--- src/rtl/arm_pipe_pkg.sv ---
// Shared encodings for the ARM pipeline sequencer.
package arm_pipe_pkg;

    typedef enum logic [1:0] {
        ST_RUN      = 2'd0,
        ST_MEM_WAIT = 2'd1,
        ST_ERROR    = 2'd2
    } pipe_state_e;

endpackage

--- src/rtl/sat_counter.sv ---
// Saturating up-counter with synchronous clear; clear beats increment.
module sat_counter #(
    parameter int unsigned W = 16
) (
    input  logic         clk,
    input  logic         rst_n,
    input  logic         i_clr,
    input  logic         i_inc,
    output logic [W-1:0] o_q
);

    logic [W-1:0] r_q;

    always_ff @(posedge clk or negedge rst_n) begin
        if (!rst_n) begin
            r_q <= '0;
        end else if (i_clr) begin
            r_q <= '0;
        end else if (i_inc && (r_q != '1)) begin
            r_q <= r_q + 1'b1;
        end
    end

    assign o_q = r_q;

endmodule

--- src/rtl/pipeline_stall_ctrl.sv ---
// Pipeline sequencer: merges hazard, branch and SRAM handshake into freeze/flush/bubble
// controls, with a memory-wait watchdog and saturating stall/flush counters.
module pipeline_stall_ctrl
    import arm_pipe_pkg::*;
#(
    parameter int unsigned MEM_TIMEOUT = 255,
    parameter int unsigned CNT_W       = 16
) (
    input  logic             clk,
    input  logic             rst_n,
    input  logic             i_hazard_detected,
    input  logic             i_branch_taken,
    input  logic             i_mem_req,
    input  logic             i_mem_ready,
    input  logic             i_cnt_clr,
    output logic             o_freeze_front,
    output logic             o_freeze_back,
    output logic             o_flush_if,
    output logic             o_bubble_ex,
    output logic             o_mem_error,
    output logic [CNT_W-1:0] o_stall_cycles,
    output logic [CNT_W-1:0] o_flush_count
);

    localparam int unsigned      TMO_W    = $clog2(MEM_TIMEOUT + 1);
    localparam logic [TMO_W-1:0] TMO_ONE  = TMO_W'(1);
    localparam logic [TMO_W-1:0] TMO_LAST = TMO_W'(MEM_TIMEOUT - 1);

    pipe_state_e      r_state;
    logic [TMO_W-1:0] r_tmo;

    logic w_freeze_front;
    logic w_freeze_back;
    logic w_flush_if;
    logic w_bubble_ex;
    logic w_mem_error;
    logic w_mem_stall;

    assign w_mem_stall = i_mem_req && !i_mem_ready;

    // r_tmo holds the number of wait cycles already spent, including the entry cycle in RUN.
    always_ff @(posedge clk or negedge rst_n) begin
        if (!rst_n) begin
            r_state <= ST_RUN;
            r_tmo   <= '0;
        end else begin
            unique case (r_state)
                ST_RUN: begin
                    if (w_mem_stall) begin
                        r_tmo   <= TMO_ONE;
                        r_state <= (MEM_TIMEOUT == 1) ? ST_ERROR : ST_MEM_WAIT;
                    end
                end
                ST_MEM_WAIT: begin
                    if (i_mem_ready) begin
                        r_state <= ST_RUN;
                        r_tmo   <= '0;
                    end else if (r_tmo == TMO_LAST) begin
                        r_state <= ST_ERROR;
                    end else begin
                        r_tmo <= r_tmo + 1'b1;
                    end
                end
                ST_ERROR: begin
                    r_state <= ST_ERROR;
                end
                default: begin
                    r_state <= ST_RUN;
                    r_tmo   <= '0;
                end
            endcase
        end
    end

    // Outputs are zero-latency; reset forces them low regardless of inputs.
    always_comb begin
        w_freeze_front = 1'b0;
        w_freeze_back  = 1'b0;
        w_flush_if     = 1'b0;
        w_bubble_ex    = 1'b0;
        w_mem_error    = 1'b0;
        if (rst_n) begin
            unique case (r_state)
                ST_RUN: begin
                    if (w_mem_stall) begin
                        w_freeze_front = 1'b1;
                        w_freeze_back  = 1'b1;
                    end else if (i_branch_taken) begin
                        w_flush_if  = 1'b1;
                        w_bubble_ex = 1'b1;
                    end else if (i_hazard_detected) begin
                        w_freeze_front = 1'b1;
                        w_bubble_ex    = 1'b1;
                    end
                end
                ST_MEM_WAIT: begin
                    w_freeze_front = !i_mem_ready;
                    w_freeze_back  = !i_mem_ready;
                end
                ST_ERROR: begin
                    w_freeze_front = 1'b1;
                    w_freeze_back  = 1'b1;
                    w_mem_error    = 1'b1;
                end
                default: begin
                    w_freeze_front = 1'b0;
                end
            endcase
        end
    end

    assign o_freeze_front = w_freeze_front;
    assign o_freeze_back  = w_freeze_back;
    assign o_flush_if     = w_flush_if;
    assign o_bubble_ex    = w_bubble_ex;
    assign o_mem_error    = w_mem_error;

    sat_counter #(
        .W (CNT_W)
    ) u_stall_cnt (
        .clk   (clk),
        .rst_n (rst_n),
        .i_clr (i_cnt_clr),
        .i_inc (w_freeze_front),
        .o_q   (o_stall_cycles)
    );

    sat_counter #(
        .W (CNT_W)
    ) u_flush_cnt (
        .clk   (clk),
        .rst_n (rst_n),
        .i_clr (i_cnt_clr),
        .i_inc (w_flush_if),
        .o_q   (o_flush_count)
    );

endmodule

--- config.mk ---
export PLATFORM = asap7
export DESIGN_NAME = pipeline_stall_ctrl
export DESIGN_NICKNAME = d
export VERILOG_FILES = /design/src/rtl/arm_pipe_pkg.sv /design/src/rtl/sat_counter.sv /design/src/rtl/pipeline_stall_ctrl.sv
export SDC_FILE = /design/constraint.sdc
export NUM_CORES = 1
export LEC_CHECK = 0
export ABC_CLOCK_PERIOD_IN_PS = 704
export BUFFER_PORTS_ARGS = -buffer_cell BUFx2_ASAP7_75t_R
export CAP_MARGIN = 20
export CORE_AREA = 1 1 9 9.2
export CORNER = WC
export CTS_BUF_LIST = BUFx16f_ASAP7_75t_R
export DETAILED_ROUTE_END_ITERATION = 8
export DIE_AREA = 0 0 10 10.2
export GPL_ROUTABILITY_DRIVEN = 0
export GPL_TIMING_DRIVEN = 0
export PLACE_DENSITY = 0.88
export REMOVE_ABC_BUFFERS = 1
export SYNTH_ARGS = -nofsm -noshare
export SYNTH_HDL_FRONTEND = slang
export SYNTH_SLANG_ARGS = --single-unit
--- constraint.sdc ---
# times in ps, capacitances in fF
create_clock -name clk -period 704 [get_ports clk]
set_input_delay 105.6 -clock clk [delete_from_list [all_inputs] [get_ports clk]]
set_output_delay 105.6 -clock clk [all_outputs]
set_load 5 [all_outputs]
* Word-level counts from Yosys, hierarchy flattened
Index checks and enable logic that the tools add are counted.
Word-level totals: bits in registers 42, input bits 7, output and inout bits 37, word-level logic and storage cells 55
Operators by class: add/subtract/negate cells 3, eq/ne operators 8, multiplexer cells 30, bitwise operators 1, reductions and logical operators 9
Operators with widths (number):
- $mux W16 | 4
- $add A16 B1 Y16 const B | 2
- $ne A16 B16 Y1 const B | 2
- $mux W8 | 3
- $pmux W8 S3 | 1
- $mux W1 | 16
- $add A8 B1 Y8 const B | 1
- $eq A8 B8 Y1 const B | 1
- $mux W2 | 3
- $ne A3 B3 Y1 const B | 2
- $pmux W1 S3 | 2
- $pmux W2 S3 | 1
- $reduce_bool A2 Y1 | 2
- $logic_and A1 B1 Y1 | 3
- $reduce_and A3 Y1 | 1
- $eq A2 B1 Y1 const B | 1
- $eq A2 B2 Y1 const B | 1
- $logic_not A2 Y1 | 1
- $ne A2 B2 Y1 const B | 1
- $reduce_and A2 Y1 | 1
- $logic_not A1 Y1 | 1
- $not A1 Y1 | 1

* Depth between registers and ports, before layout
Gate-level depths: netlist of run 1.
word-level depth 8, gate-level depth with buffers 9, mapped depth without buffers 7

* Modules after synthesis
A second synthesis of run 1 with hierarchy kept.
Second synthesis, totals: cells, all modules 265, area, all modules 35.517 um^2
By module, submodules not included:
- sat_counter | times used 2, cells an instance 94, area each 12.758 um^2, seq. area each 6.065 um^2
- pipeline_stall_ctrl | times used 1, cells an instance 77, area each 10.002 um^2, seq. area each 3.791 um^2

* Worst setup path before layout of run 1
No wires, ideal clock.
path kind register to register, start point register u_flush_cnt.r_q[0] (netlist: u_flush_cnt.o_q[0]), end point register u_flush_cnt.r_q[15] (netlist: u_flush_cnt.o_q[15]), library setup time 37.4 ps, arrival 472.9 ps, required time 666.6 ps, setup slack 193.6 ps, stages on the path, launching flop included 7, path buffers 0, period minus slack after synthesis 510.4 ps, cell sequence DFFASRHQNx1 > OR5x1 > OR4x1 > OR3x1 > OR3x1 > OR3x1 > AOI21x1
On the way: cells in the longest elaborated chain, start to end 3, elaborated cells on any way between the ends 6, those cells by class add/sub (1); eq/ne (1); mux (2); reduce/logical (2)
Ends and longest elaborated chain:
- start: declaration | line sat_counter.sv:12 | logic [W-1:0] r_q;
- start signal: assignment | line sat_counter.sv:20 | r_q <= r_q + 1'b1;
- $add A16 B1 Y16 or $ne A16 B16 Y1 (tied branches) | line sat_counter.sv:20, sat_counter.sv:19
- $mux W16 or $logic_and A1 B1 Y1 (tied branches) | line sat_counter.sv:19 | end else if (i_inc && (r_q != '1)) begin
- $mux W16 or $reduce_bool A2 Y1 (tied branches)
Several ways; a longest one is shown, not always the timed one. The select of a mux whose other input is x is not followed. A chain may end at the register's enable or synchronous reset.

* Worst setup path after layout of run 1
start point register r_state[0], end point output port o_freeze_front
On the way: cells in the longest elaborated chain, start to end 3, elaborated cells on any way between the ends 5, those cells by class eq/ne (2); mux (2); reduce/logical (1)
Ends and longest elaborated chain:
- start: declaration | line pipeline_stall_ctrl.sv:29 | pipe_state_e r_state;
- start signal: assignment | line pipeline_stall_ctrl.sv:51 | r_state <= (MEM_TIMEOUT == 1) ? ST_ERROR : ST_MEM_WAIT;
- $eq A2 B2 Y1, or another cell as far along | line pipeline_stall_ctrl.sv:83 | unique case (r_state)
- $pmux W1 S3 (*) | line pipeline_stall_ctrl.sv:83
- $mux W1 (*) | line pipeline_stall_ctrl.sv:82 | if (rst_n) begin
- end: declaration | line pipeline_stall_ctrl.sv:16 | output logic o_freeze_front,
Every way passes the cells marked *; elsewhere a longest branch is shown, timed or not.

==> impl_metrics.toml, run 1 <==
[run_status]
status = "finished clean"

[logic_synthesis]
synth_flop_cell = "DFFASRHQNx1"
ys_seq_area_share_pct = 46.7
synth_cell_types = 30
synthesis.area_sq_um = 34.1
ys_ff_latch = 42
synth_cells = 246
avgSynthCellArea_sq_um = 0.139
post-synth-top-area-fraction_pct = 46.7
synth-async-reset-ratio_pct = 100
synthTopCellsByArea = "DFFASRHQNx1 47%, AND3x1 5.6%, INVx1 5.6%"
synthTopCellsByCount = "44 x INVx1, 42 x DFFASRHQNx1, 22 x AND3x1, 22 x OR3x1, 17 x NAND2x1"
yosysWarnings = 1
yosysTopAreaCell = "DFFASRHQNx1"
yosysMostFrequentCell = "INVx1"

[final_layout]
drive_gt1_share_pct = 27.8
seq_area_sq_um = 15.9
fin_nets = 337
multi_input_area_sq_um = 15.4
area_growth_pct = 24.3
final_util_pct = 65.9
antenna_cells = 0
fill_cells = 323
finalInstanceArea_sq_um = 42.4

[detailed_routing]
wl_m2_microns = 209
dr.pass1.iters = 4
wirelength_microns = 599
highest_layer = "M5"
m3_length_microns = 311
route.detailed.drc = 0
routed_via_density = 6.21
first_iter_violations = 42
wl_per_cell_microns = 1.53
via_count = 2430
dr_wl_m4_microns = 58
ant_nets = 0

[timing]
slew_viol_final = 0
fmax_mhz = 1830
finalSetupViolations = 0
fin_crit_sh_pct = 77.4
hold_violations = 0
skew_ps = 3.51
rsz0062_at_grt = "no"
period_minus_slack_ps = 545
worst_slew_pin_slew_ps = 149
relSlewSlack_pct = 53.5
finalSetupTns_ps = 0

[critical_path]
cp.arrival_ps = 440
worstSetupPathType = "register to output port"
startpoint_type = "register"
rrSetupSlack_ps = 160
endpoint_kind = "output port"
cp_max_fo = 11
worstPathRequired_ps = 598

[min_path]
hold_path.class = "input port to async pin"

[clock_tree]
cts_tree = "built"
cts_setup_buffers = 0
cts_buffers = 5
cts-root-buf = "BUFx16f"
clk_pin_slew_worst_paths_ps = 15
cts_hold_buf = 0
post_cts_resized = 0
cts.sinks = 42
clockBufferDepth = 2
clkLatencyLatePin_ps = 55
h-tree-depth = 2

[global_route]
grt_util_all_layers_pct = 7.53
grt_pass1_vias = 2361
grt_max_degree = 48
overflow = 0
grt_pass1_wl_microns = 1010

[die]
die_h_microns = 10.2
rows = 30
core_area_sq_um = 64.3
dieArea_sq_um = 102
start_util_pct = 53.0
die_x_microns = 10
io-pin-count = 44

[placed_design]
dpl_cell_area_sq_um = 39.9
dp.final_hpwl_microns = 434
io_buffers = 43

[pwr]
power_per_cell_area_nw_per_um2 = 2350
vdd_drop_max_mv = 1.86
leakagePower_nw = 481

[run]
drv_cap = 0
[stage by stage]
step | power (mW) | setup slack, ps | hold slack [ps] | std cells
finish | 0.0996 | 159 | 65.0 | 391
global route | 0.103 | 139 | 68.2 | 391
CTS | 0.0991 | 138 | 82.9 | 387
detailed placement | 0.0391 | 79.9 | 92.2 | 379
global placement | 0.0390 | 84.9 | 92.5 | 379
floorplan | 0.0362 | 193 | 77.4 | 276
[state kept, by name, indices dropped and copies added, names as in the netlist]
| signal | count |
|---|---|
| r_tmo | 8 |
| u_stall_cnt.o_q | 16 |
| u_flush_cnt.o_q | 16 |
| r_state | 2 |
[cell families after synthesis]
logic type      Yosys count  share of synthesized area, %
compound gates           29                          9.93
xor+xnor                 12                          5.65
buf+inv                  55                          8.04
flops                    42                          46.7
other cells               1                         0.128
simple gates            107                          29.5
[routing by layer]
metal  vias to the layer above  GRT usage [%]
M2                        1309           16.3
M4                          25           2.76
M5                           0           1.76
M1                         948              -
M3                         148           15.8
M7                           -              0
M6                           0              0
[area by class of cell]
| cell class | count | share of cell area (%) |
|---|---|---|
| flip-flops and latches | 42 | 37.6 |
| multi-input cells | 148 | 36.3 |
| repair buffers | 47 | 8.98 |
| inverters | 44 | 4.54 |
| tie cells | 42 | 4.34 |
| well taps | 60 | 4.13 |
| clock buffers | 5 | 3.79 |
| clock inverters | 3 | 0.379 |
[worst max-delay path: stages (launching register included)]
cell	delay, ps
DFFASRHQNx1	129
NAND2x1	38
AO221x1	57
NAND3x1	79
INVx1	29
BUFx2	48
[cell usage in the layout, fill, tap and decap left out, types with 2 or more instances in the layout]
master       instances
INVx1               45
BUFx2               43
DFFASRHQNx1         42
TIEHIx1             42
AND3x1              22
OR3x1               22
NAND2x1             17
OR4x1               12
XNOR2x2             11
OAI21x1             11
AND2x2              10
OR5x1                9
AO21x1               6
OR2x2                6
BUFx16f              5
OA211x2              4
NOR2x1               3
BUFx6f               3
AOI21x1              2
OA21x2               2
INVx2                2
[path summary, 6_finish.rpt]
path | startpoint | to | cells past startpoint
hold reg to reg | u_flush_cnt.o_q[15]$_DFFE_PN0P_ | u_flush_cnt.o_q[15]$_DFFE_PN0P_ | 1
setup reg to reg | u_flush_cnt.o_q[0]$_DFFE_PN0P_ | u_flush_cnt.o_q[13]$_DFFE_PN0P_ | 6
setup / recovery | r_state[0]$_DFFE_PN0P_ | o_freeze_front | 5
hold / removal | rst_n | u_flush_cnt.o_q[1]$_DFFE_PN0P_ | 1
max in group asynchronous | rst_n | r_tmo[5]$_DFFE_PN0P_ | 2
min in group clk | i_cnt_clr | u_flush_cnt.o_q[15]$_DFFE_PN0P_ | 2
[report_power, final]
part	leakage (nW)	internal [mW]	switching, mW	total [mW]
registers	77.0	0.0310	0.000362	0.0315
logic	367	0.00225	0.00533	0.00794
clock network	37.1	0.0390	0.0211	0.0602
total	481	0.0723	0.0268	0.0996
(Power assumes the default switching activity.)
==> run 2: changes to the inputs <==
- ABC_AREA: not set -> 1
- ABC_CLOCK_PERIOD_IN_PS: 704 -> 500
- CORE_AREA: 1 1 9 9.2 -> 1 1 10.3 10.5
- DIE_AREA: 0 0 10 10.2 -> 0 0 11.3 11.5
- PLACE_DENSITY: 0.88 -> 0.87
- clock period: 704 -> 500 ps (I/O delays scaled with it)
==> run 2 against run 1 <==
Total power rose by 85%. Routed wire length rose by 27%. Register-to-register slack got worse by 110 ps. Critical path depth rose by 4. Sequential cell count did not move. Synthesized cell count rose by 38%. Non-clock buffer count fell by 1. Sequential share of layout area fell by 7.2 points. Combinational power rose to 5.3 times the previous value. Clock-buffer cell count did not move. Clock power rose by 42%. Via count rose by 26%.
==> impl_metrics.toml, run 2 <==
[die]
core_area_sq_um = 84.8
rows = 34
die_h_microns = 11.5
dieArea_sq_um = 130
start_util_pct = 52.0
die_x_microns = 11.3
io-pin-count = 44

[logic_synthesis]
synth-async-reset-ratio_pct = 100
yosysWarnings = 1
synthTopCellsByArea = "DFFASRHQNx1 36%, OAI21x1 11%, NAND2x1 8.9%"
yosysMostFrequentCell = "INVx1"
synthTopCellsByCount = "52 x INVx1, 45 x NAND2x1, 42 x DFFASRHQNx1"
ys_seq_area_share_pct = 36.1
synth_cells = 340
synthesis.area_sq_um = 44.0
avgSynthCellArea_sq_um = 0.130
yosysTopAreaCell = "DFFASRHQNx1"
synth_flop_cell = "DFFASRHQNx1"
synth_cell_types = 29
post-synth-top-area-fraction_pct = 36.1
ys_ff_latch = 42

[clock_tree]
h-tree-depth = 2
clk_pin_slew_worst_paths_ps = 15
cts_hold_buf = 0
cts_tree = "built"
cts-root-buf = "BUFx16f"
clockBufferDepth = 2
cts_buffers = 5
cts.sinks = 42
clkLatencyLatePin_ps = 55

[final_layout]
final_cell_mix = "51 x INVx1, 45 x NAND2x1, 43 x BUFx2"
antenna_cells = 0
area_growth_pct = 19.0
final_cells = 496
final_common_cell = "INVx1"
fill_cells = 429
final_util_pct = 61.8
fin_nets = 434
drive_gt1_share_pct = 26.4

[critical_path]
cp.arrival_ps = 477
reg2reg_depth = 9
worstPathRequired_ps = 524
cp_max_fo = 8
worstSetupPathType = "register to register"
endpoint_kind = "register"
startpoint_type = "register"

[pwr]
p_int_mw = 0.119
switching_share_pct = 34.8
switchingPower_mw = 0.0639
total_power_mw = 0.184
p_clk_share_pct = 46.5
pwr-share-comb_pct = 23.1
power_per_cell_area_nw_per_um2 = 3510
vdd_drop_max_mv = 2.70
leakagePower_nw = 579
p_seq_share_pct = 30.5

[timing]
finalSetupTns_ps = 0
finalSetupViolations = 0
fin_crit_sh_pct = 90.6
worst_slew_pin_slew_ps = 221
slew_viol_final = 0
relSlewSlack_pct = 31.0
rsz0062_at_grt = "no"
fmax_mhz = 2210
period_minus_slack_ps = 453
hold_violations = 0
skew_ps = 3.43

[run]
drv_cap = 0

[run_status]
status = "finished clean"

[detailed_routing]
m3_length_microns = 392
via_count = 3070
route.detailed.drc = 0
routed_via_density = 6.19
wl_m2_microns = 266
wl_per_cell_microns = 1.53
first_iter_violations = 43
dr_wl_m4_microns = 88
wirelength_microns = 761
ant_nets = 0
dr.pass1.iters = 3

[placed_design]
dp.final_hpwl_microns = 591
dp_cells = 486
io_buffers = 43

[global_route]
grt_max_degree = 47
grt_pass1_vias = 2960
grt_pass1_wl_microns = 1300
grt_util_all_layers_pct = 7.49
overflow = 0

[min_path]
hold_path.class = "input port to async pin"
-- run 2: worst paths after layout --
kind	from	slack, ps	end
min reg2reg	r_tmo[6]$_DFFE_PN0P_	85	r_tmo[6]$_DFFE_PN0P_
min in group clk	i_cnt_clr	73	u_flush_cnt.o_q[15]$_DFFE_PN0P_
max	u_flush_cnt.o_q[4]$_DFFE_PN0P_	47	u_flush_cnt.o_q[7]$_DFFE_PN0P_
max reg2reg	u_flush_cnt.o_q[4]$_DFFE_PN0P_	47	u_flush_cnt.o_q[7]$_DFFE_PN0P_
min	rst_n	53	u_stall_cnt.o_q[10]$_DFFE_PN0P_
max in group asynchronous	rst_n	391	u_stall_cnt.o_q[11]$_DFFE_PN0P_
-- run 2: kinds of logic after synthesis --
kind of cell,Yosys count,synth area share (%)
AOI/OAI and AO/OA,75,18.9
xor gates and xnor gates,11,4.01
DFF,42,36.1
other,1,0.0993
and+or+nand+nor,147,33.3
buffers and inverters,64,7.55
-- run 2: repair_timing --
action,CTS,global route
endpoints found under the hold margin,0,0
pin swaps,0,1
setup endpoints to repair,7,1
gates resized for setup,2,0
setup buffers,0,2
-- run 2: critical path: stages (launching register included) --
cell,delay (ps)
DFFASRHQNx1,123
NOR2x1,44
NAND2x2,27
INVx1,21
NAND2x1,16
OAI21x1,55
BUFx3,51
AND2x4,44
NAND2x1,23
OAI21x1,14
-- run 2: area by class of cell --
class,count,area [sq um],share of cell area [%]
Clock buffer,5,1.60,3.06
Tie cell,42,1.84,3.50
Tap cell,68,1.98,3.78
Multi-Input combinational cell,233,24.8,47.2
Timing Repair Buffer,46,3.54,6.76
Sequential cell,42,15.9,30.4
Inverter,57,2.61,4.98
Clock inverter,3,0.160,0.306
-- run 2: stage by stage --
step	instance area, sq um	setup slack (ps)	hold slack (ps)
2_1_floorplan	45.1	33.2	46.8
3_3_place_gp	50.2	-96.7	83.7
3_5_place_dp	50.5	-91.3	85.1
4_1_cts	52.3	13.5	62.7
5_1_grt	52.4	23.0	65.2
6_report	52.4	47.2	52.6
-- run 2: power groups by stage --
stage          Combinational (mW)  Clock, mW  Sequential [mW]
6_report                   0.0424     0.0855           0.0560
5_1_grt                    0.0447     0.0888           0.0565
4_1_cts                    0.0424     0.0865           0.0561
3_5_place_dp               0.0422          0           0.0568
3_3_place_gp               0.0414          0           0.0568
2_1_floorplan              0.0329          0           0.0562
-- run 2: per-layer routing --
metal | global-route usage [%] | part of all wire [%] | up-vias
M3 | 15.8 | 52 | 157
M6 | 0 | 0 | 0
M1 | - | - | 1196
M4 | 2.37 | 12 | 20
M2 | 17.0 | 35 | 1697
M5 | 1.23 | 1.8 | 0
M7 | 0 | 0 | -
==> run 3: changes to the inputs <==
==> constraint.sdc (replaced) <==
# times in ps, capacitances in fF
create_clock -name clk -period 500 [get_ports clk]
set_input_delay 25 -clock clk [delete_from_list [all_inputs] [get_ports clk]]
set_output_delay 25 -clock clk [all_outputs]
set_load 5 [all_outputs]
==> run 3 against run 2 <==
Register-to-register slack is essentially flat. Combinational power grew 3%. Non-clock buffer count grew 4. Sequential share of layout area shrank 0.33 points. Sequential cell count is the same. Critical path depth shrank 2. Critical endpoint is now u_stall_cnt.o_q[14]$_DFFE_PN0P_. Largest cell class unchanged.
==> impl_metrics.toml, run 3 (synthesized netlist as in run 2, its figures left out) <==
[die]
die_x_microns = 11.3
rows = 34
start_util_pct = 52.0
die_h_microns = 11.5
io-pin-count = 44
core_area_sq_um = 84.8
dieArea_sq_um = 130

[pwr]
vdd_drop_max_mv = 2.71
leakagePower_nw = 591
power_per_cell_area_nw_per_um2 = 3490

[clock_tree]
cts.sinks = 42
clockBufferDepth = 2
cts_buffers = 5
cts_tree = "built"
clk_pin_slew_worst_paths_ps = 15
cts-root-buf = "BUFx16f"
clkLatencyLatePin_ps = 56
h-tree-depth = 2

[global_route]
overflow = 0
grt_util_all_layers_pct = 7.49
grt_pass1_vias = 2960
grt_pass1_wl_microns = 1300
grt_max_degree = 47

[critical_path]
cp_max_fo = 11
worstSetupPathType = "register to register"
worstPathRequired_ps = 518
endpoint_kind = "register"
cp.arrival_ps = 471
rrSetupSlack_ps = 46
startpoint_type = "register"

[timing]
finalSetupTns_ps = 0
rsz0062_at_grt = "no"
period_minus_slack_ps = 454
hold_violations = 0
fmax_mhz = 2200
relSlewSlack_pct = 40.4
worst_hold_slack_ps = 8.25
slew_viol_final = 0
worst_slew_pin_slew_ps = 191
fin_crit_sh_pct = 90.7
finalSetupViolations = 0
skew_ps = 4.29

[detailed_routing]
routed_via_density = 6.15
first_iter_violations = 43
m3_length_microns = 401
wl_per_cell_microns = 1.54
wirelength_microns = 772
via_count = 3074
ant_nets = 0
dr.pass1.iters = 3
wl_m2_microns = 274
dr_wl_m4_microns = 82
route.detailed.drc = 0

[run]
drv_cap = 0

[final_layout]
drive_gt1_share_pct = 27.1
finalInstanceArea_sq_um = 53.0
final_util_pct = 62.5
area_growth_pct = 20.3
final_common_cell = "INVx1"
fin_nets = 438
final_cell_mix = "51 x INVx1, 45 x NAND2x1, 45 x BUFx2"
antenna_cells = 0

[placed_design]
dpl_cell_area_sq_um = 50.5
io_buffers = 43
dp.final_hpwl_microns = 591

[run_status]
status = "finished clean"

[min_path]
hold_path.class = "input port to async pin"
-- run 3: final cells by class --
type,instances,area [sq um]
well taps,68,1.98
repair buffers,50,4.13
flip-flops and latches,42,15.9
clock buffers,5,1.60
inverters,57,2.61
clock inverters,3,0.160
multi-input cells,233,24.8
fillers,426,31.8
tie cells,42,1.84
-- run 3: stage by stage --
stage               power, mW  cells  worst slack, ps
global placement       0.0982    485            -46.7
detailed placement     0.0991    486            -41.3
finish                  0.185    500             46.3
CTS                     0.185    494             13.5
floorplan              0.0891    374             33.2
global route            0.191    500             23.0
-- run 3: metal layers --
layer | vias to the layer above | share of wire (%) | global-route usage, %
M4 | 20 | 11 | 2.37
M5 | 0 | 1.7 | 1.23
M6 | 0 | 0 | 0
M3 | 146 | 52 | 15.8
M2 | 1704 | 35 | 17.0
M1 | 1204 | - | -
M7 | - | 0 | 0
-- run 3: where the power goes --
part / total [mW] / internal [mW] / switching, mW / leakage [nW]
Combinational: 0.0436 / 0.0152 / 0.0280 / 476
Sequential: 0.0560 / 0.0501 / 0.00585 / 77.7
Clock: 0.0854 / 0.0550 / 0.0305 / 37.1
-- run 3: worst max-delay path: stages, from the launching register on --
cell and delay, ps:
DFFASRHQNx1 122, NOR2x2 44, NAND2x2 32, NOR2x2 39, NAND3x2 25, AOI21x1 92, NAND2x1 40, OAI21x1 18
-- run 3: timing repair --
item,in CTS,in global routing
resized for setup,1,0
setup buffers,0,3
endpoints found under the setup margin,1,1
pin swaps,0,1
hold buffers,0,1
endpoints found under the hold margin,0,14
-- run 3: final timing paths --
kind,from,to,cells past startpoint
min in group clk,i_cnt_clr,u_flush_cnt.o_q[15]$_DFFE_PN0P_,2
max reg2reg,u_stall_cnt.o_q[0]$_DFFE_PN0P_,u_stall_cnt.o_q[14]$_DFFE_PN0P_,7
min,rst_n,u_stall_cnt.o_q[9]$_DFFE_PN0P_,2
max,u_stall_cnt.o_q[0]$_DFFE_PN0P_,u_stall_cnt.o_q[14]$_DFFE_PN0P_,7
max in group asynchronous,rst_n,u_flush_cnt.o_q[3]$_DFFE_PN0P_,3
min reg2reg,r_tmo[6]$_DFFE_PN0P_,r_tmo[6]$_DFFE_PN0P_,1
